===== src/rtl/feature_frame_buffer.sv =====
// Ping-pong frame buffer: a serial stream of feature words fills one bank
// while the other full bank is presented to dense1 as a packed frame.
module feature_frame_buffer #(
  parameter int FLOAT_W     = 32,
  parameter int NB_FEATURES = 42,
  parameter int DROP_W      = 8
) (
  input  logic                           clk,
  input  logic                           rst_n,
  input  logic                           in_valid_i,
  output logic                           in_ready_o,
  input  logic [FLOAT_W-1:0]             in_data_i,
  input  logic                           in_last_i,
  output logic [NB_FEATURES*FLOAT_W-1:0] frame_out_o,
  output logic                           frame_valid_o,
  input  logic                           frame_ready_i,
  output logic                           err_framing_o,
  output logic [DROP_W-1:0]              drop_cnt_o
);

  localparam int IDX_W = $clog2(NB_FEATURES);
  localparam logic [IDX_W-1:0] LAST_IDX = IDX_W'(NB_FEATURES - 1);

  // Occupancy = number of full banks.
  typedef enum logic [1:0] {
    EMPTY = 2'd0,
    ONE   = 2'd1,
    TWO   = 2'd2
  } occ_e;

  occ_e              state_q, state_d;
  logic [IDX_W-1:0]  wr_idx_q, wr_idx_d;
  logic              wr_sel_q, wr_sel_d;
  logic              rd_sel_q, rd_sel_d;
  logic              err_q, err_d;
  logic [DROP_W-1:0] drop_q, drop_d;

  // Two banks of feature words; contents are only meaningful when occupancy says so.
  logic [FLOAT_W-1:0] bank_q [0:1][0:NB_FEATURES-1];

  logic acc_fire;
  logic rel_fire;
  logic last_slot;
  logic commit;

  // Ready/valid come straight from the registered occupancy, so no
  // combinational path exists from frame_ready_i to in_ready_o.
  assign in_ready_o    = (state_q != TWO);
  assign frame_valid_o = (state_q != EMPTY);
  assign err_framing_o = err_q;
  assign drop_cnt_o    = drop_q;

  assign acc_fire  = in_valid_i && in_ready_o;
  assign rel_fire  = frame_valid_o && frame_ready_i;
  assign last_slot = (wr_idx_q == LAST_IDX);
  assign commit    = acc_fire && last_slot;

  // Frame bus shows the read bank only while it holds a committed frame.
  // The read bank is never the bank being written, so the bus is stable
  // while the consumer stalls.
  genvar gi;
  generate
    for (gi = 0; gi < NB_FEATURES; gi++) begin : g_slot
      assign frame_out_o[gi*FLOAT_W +: FLOAT_W] =
        frame_valid_o ? bank_q[rd_sel_q][gi] : '0;
    end
  endgenerate

  // Bank write port: store each accepted word at the current slot.
  always_ff @(posedge clk) begin
    if (acc_fire) begin
      bank_q[wr_sel_q][wr_idx_q] <= in_data_i;
    end
  end

  // Next-state logic for occupancy, pointers, framing checks and drop counter.
  always_comb begin
    state_d  = state_q;
    wr_idx_d = wr_idx_q;
    wr_sel_d = wr_sel_q;
    rd_sel_d = rd_sel_q;
    err_d    = 1'b0;
    drop_d   = drop_q;

    if (acc_fire) begin
      if (last_slot) begin
        // Full frame: commit even if the producer forgot in_last, but flag it.
        wr_idx_d = '0;
        wr_sel_d = ~wr_sel_q;
        if (!in_last_i) begin
          err_d = 1'b1;
        end
      end else if (in_last_i) begin
        // Short frame: discard the partial bank and count the drop.
        wr_idx_d = '0;
        err_d    = 1'b1;
        if (drop_q != {DROP_W{1'b1}}) begin
          drop_d = drop_q + DROP_W'(1);
        end
      end else begin
        wr_idx_d = wr_idx_q + IDX_W'(1);
      end
    end

    if (rel_fire) begin
      rd_sel_d = ~rd_sel_q;
    end

    unique case (state_q)
      EMPTY: if (commit) state_d = ONE;
      ONE: begin
        if (commit && !rel_fire)      state_d = TWO;
        else if (rel_fire && !commit) state_d = EMPTY;
      end
      TWO:     if (rel_fire) state_d = ONE;
      default: state_d = EMPTY;
    endcase
  end

  // State register; reset discards partial and committed frames alike.
  always_ff @(posedge clk or negedge rst_n) begin
    if (!rst_n) begin
      state_q  <= EMPTY;
      wr_idx_q <= '0;
      wr_sel_q <= 1'b0;
      rd_sel_q <= 1'b0;
      err_q    <= 1'b0;
      drop_q   <= '0;
    end else begin
      state_q  <= state_d;
      wr_idx_q <= wr_idx_d;
      wr_sel_q <= wr_sel_d;
      rd_sel_q <= rd_sel_d;
      err_q    <= err_d;
      drop_q   <= drop_d;
    end
  end

endmodule


===== config.mk =====
export PLATFORM = ihp-sg13g2
export DESIGN_NAME = feature_frame_buffer
export DESIGN_NICKNAME = d
export VERILOG_FILES = /design/src/rtl/feature_frame_buffer.sv
export SDC_FILE = /design/constraint.sdc
export NUM_CORES = 2
export LEC_CHECK = 0
export ABC_AREA = 1
export BUFFER_PORTS_ARGS = -buffer_cell sg13g2_buf_1
export CORE_ASPECT_RATIO = 0.8
export CORE_MARGIN = 35
export CORE_UTILIZATION = 25
export CTS_CLUSTER_DIAMETER = 100
export CTS_CLUSTER_SIZE = 5
export DETAILED_ROUTE_END_ITERATION = 10
export PLACE_DENSITY = 0.5
export SLEW_MARGIN = 40
export SYNTH_ARGS = -nofsm -noshare
export SYNTH_HDL_FRONTEND = slang
export SYNTH_SLANG_ARGS = --single-unit
export TNS_END_PERCENT = 50

===== constraint.sdc =====
create_clock -name clk -period 1.6 [get_ports clk]
set_input_delay 0.16 -clock clk [delete_from_list [all_inputs] [get_ports clk]]
set_output_delay 0.16 -clock clk [all_outputs]
set_load 0.02 [all_outputs]

==> results.md <==
* Die area at 1120000 um2
* Clk sinks at 2707
* Critical path launch point type: flip-flop
* Pwr dens at 607 nW/um2
* Slowest cell on crit path: buf_1
* Final WS setup at -488 ps
* Tmin final at 2090 ps
* CTS tree: done
* Register area share after synthesis at 54.4%
* First-pass GRT wire length at 1140 mm
* Slew Viols, Final at 0
* Routed Antenna Nets at 0
* Io pins at 1392
* WL Metal2 at 396 mm
* Vias in the first global route at 122000
* Max Freq at 0.479 GHz
* Total of max-cap violations at 0
* Util after Layout at 35.8%
* Core Box Area at 968000 um2
* GRT overflow at 0
* Yosys cell types at 27
* Post-DP HPWL at 691 mm
* Top Metal Used: Metal5
* LEAKAGE at 41600 nW
* Post-synthesis xor/xnor area fraction at 0.0357%
* Largest net degree at the start of global routing at 17
* Initial drt markers at 6268
* GRT Total Usage at 9.42%
* Failing checks: fanout limit, setup timing
* Worst setup EP type: flip-flop
* Initial Util at 25.2%
* Routed wire length per instance at 38.6 um
* Post-place setup slack at -715 ps
* Detailed Routing Iterations Pass 1 at 5
* Crit Path Category: flip-flop to flip-flop
* Worst EP required at 2060 ps
* Final Cycle Share at 130%
* Reg2Reg Depth at 16
* Hold Path Class: input port to flip-flop
* RSZ-0062 raised after global routing: true
* Total power draw at 210 mW
* CTS root buf: buf_16
* Arr. time, crit path at 2550 ps
* #FFs+latches synth at 2707
* Status: finished, violations left
* Headroom to the max-slew limit at 76.0%
* Tap cell count at 0
* Mux contribution to synthesized area at 0%
* Post-Syn Instances at 15000
* Simple-Gate Fraction of Synth Area at 17.0%
* Worst path most repeated cell: buf_1
* CTS Buffer Depth at 5
* Share of cells above drive strength 1 at 22.9%
* Final wirelength at 848 mm
* Synthesis Warnings at 1
* WHS Path Cells at 4
* Compound-Gate Fraction of Synth Area at 16.2%
* CP max FO at 8
* Main combinational cell family by area after synthesis: simple AND/OR/NAND/NOR gates
* H-tree Lvls at 7
* Syn avg cell area at 16.2 um2
* Nets at 21900
* Via density per instance at 5.44
* Clk Latency, worst-skew pair at 600 ps
* Metal3 WL post-DR at 429 mm
* Clk_skew at 63.5 ps
* Ys flop type: dfrbpq_1
* Synthesized area at 244000 um2
* Crit-path max cell delay at 260 ps
* Pins over their fanout limit at 10
* GP Congestion at 0.548
* Critical path, cell by cell: buf_2 > buf_8 > inv_8 > buf_8 > nor2_2 > nor2_2 > nand2_2 > buf_1 > nor3_2 > buf_8 > buf_16 > buf_1 > buf_1 > buf_1 > nand3_1 > nand2_1
* DR vias at 119000
* Drc violations at 0
* P&R area growth vs syn at 42.1%
* DR WL Metal4 at 21.4 mm
* Die height at 953 um
* Final setup vio count at 2863
* Worst slew pin tran at 603 ps
* Initial antenna violation count at 56
* Peak VDD IR at 24.0 mV
* CTS buffer count at 744
* Final Hold Viols at 0
* Sum Neg Setup Slack at -468870 ps
* IO buf count at 1391
* Die width at 1.17 mm
* CTS clk-pin slew, worst paths at 20 ps
* Rows at 232
[path summary, 6_finish.rpt]
path	startpoint	endpoint	slack [ps]
min in group asynchronous	rst_n	rd_sel_q$_DFFE_PN0P_	470
max	state_q[1]$_DFFE_PN0P_	bank_q[1][1317]$_DFFE_PP_	-490
min	in_data_i[14]	bank_q[1][1198]$_DFFE_PP_	210
min reg2reg	bank_q[1][556]$_DFFE_PP_	bank_q[1][556]$_DFFE_PP_	280
max in group asynchronous	rst_n	drop_cnt_o[3]$_DFFE_PN0P_	870
max reg2reg	state_q[1]$_DFFE_PN0P_	bank_q[1][1317]$_DFFE_PP_	-490
[repair_timing]
action	4_1_cts	5_1_grt
pin swaps	72	36
setup buffers	31	49
resized for setup	816	575
endpoints found under the hold margin	622	0
setup endpoints to repair	2685	3678
hold buffers	36	0
[layout by cell type (no fill, tap or decap), types with 2 or more instances in the layout]
| cell | synthesis | layout |
|---|---|---|
| a21oi_1 | 1348 | 1124 |
| a21oi_2 | 0 | 224 |
| a221oi_1 | 32 | 32 |
| antennanp | 0 | 38 |
| buf_1 | 707 | 2082 |
| buf_16 | 44 | 963 |
| buf_2 | 236 | 945 |
| buf_4 | 119 | 652 |
| buf_8 | 485 | 1129 |
| dfrbpq_1 | 2707 | 2704 |
| dfrbpq_2 | 0 | 3 |
| dlygate4sd3_1 | 0 | 36 |
| inv_1 | 1397 | 1399 |
| inv_2 | 5 | 13 |
| nand2_1 | 3019 | 3019 |
| nand2_2 | 1042 | 1042 |
| nand3_1 | 777 | 777 |
| nand4_1 | 3 | 3 |
| nor2_1 | 79 | 78 |
| nor2_2 | 21 | 22 |
| nor3_1 | 7 | 7 |
| nor3_2 | 14 | 14 |
| o21ai_1 | 2947 | 2947 |
| tiehi | 1 | 2688 |
| xnor2_1 | 4 | 4 |
| xor2_1 | 2 | 2 |
[stage by stage]
stage | instance area (um2) | cells | hold WS (ps)
global placement | 300000 | 21000 | 274
floorplan | 263000 | 17700 | 240
detailed placement | 300000 | 21000 | 277
finish | 346000 | 22000 | 209
CTS | 342000 | 21900 | 29.9
global route | 346000 | 21900 | 51.8
[power by group]
group / switching, mW / internal (mW)
logic: 7.39 / 5.04
registers: 1.52 / 96.6
clock network: 28.7 / 70.8
[flip-flops by register name, indices dropped and copies added (netlist names)]
name,count
bank_q,2688
drop_cnt_o,8
err_framing_o,1
rd_sel_q,1
state_q,2
wr_idx_q,6
wr_sel_q,1
[area by class of cell]
class	instances	area, um2
fill	61300	621000
clock buffer	783	35400
clock inverter	10	65.3
antenna	38	207
sequential	2707	133000
inverter	1405	7710
tie	2688	19500
timing repair buffer	5024	68600
multi-input combinational	9298	82200
[kinds of logic after synthesis]
kind of cell           after synthesis
AO/OA/AOI/OAI                     4328
AND/OR/NAND/NOR                   4964
buffers and inverters             2996
other                                1
XOR/XNOR                             6
flip-flops                        2707
[worst max-delay path, delay by kind of cell, from the launching register on]
family	cells	cell delay (ps)
simple gates	6	570
buf+inv	10	1220
flops	1	180
[synthesized netlist by cell type, types with 2 or more instances]
| master | number | area share (%) |
|---|---|---|
| buf_8 | 485 | 4.7 |
| a221oi_1 | 32 | 0.19 |
| buf_1 | 707 | 2.1 |
| inv_1 | 1397 | 3.1 |
| xor2_1 | 2 | 0.012 |
| nor2_1 | 79 | 0.24 |
| buf_2 | 236 | 0.88 |
| inv_2 | 5 | 0.015 |
| a21oi_1 | 1348 | 5.0 |
| nand3_1 | 777 | 2.9 |
| inv_8 | 2 | 0.015 |
| nor3_2 | 14 | 0.094 |
| buf_16 | 44 | 0.82 |
| buf_4 | 119 | 0.71 |
| o21ai_1 | 2947 | 11 |
| dfrbpq_1 | 2707 | 54 |
| nor2_2 | 21 | 0.094 |
| nor3_1 | 7 | 0.026 |
| nand2_2 | 1042 | 4.7 |
| xnor2_1 | 4 | 0.024 |
| nand2_1 | 3019 | 9.0 |
| nand4_1 | 3 | 0.013 |
[routing by layer]
metal / vias up / global-route usage [%]
Metal4: 64 / 0.169
Metal5: - / 0.0837
Metal3: 2150 / 17.6
Metal1: 61800 / -
Metal2: 55400 / 20.0
(Power assumes the default switching activity.)
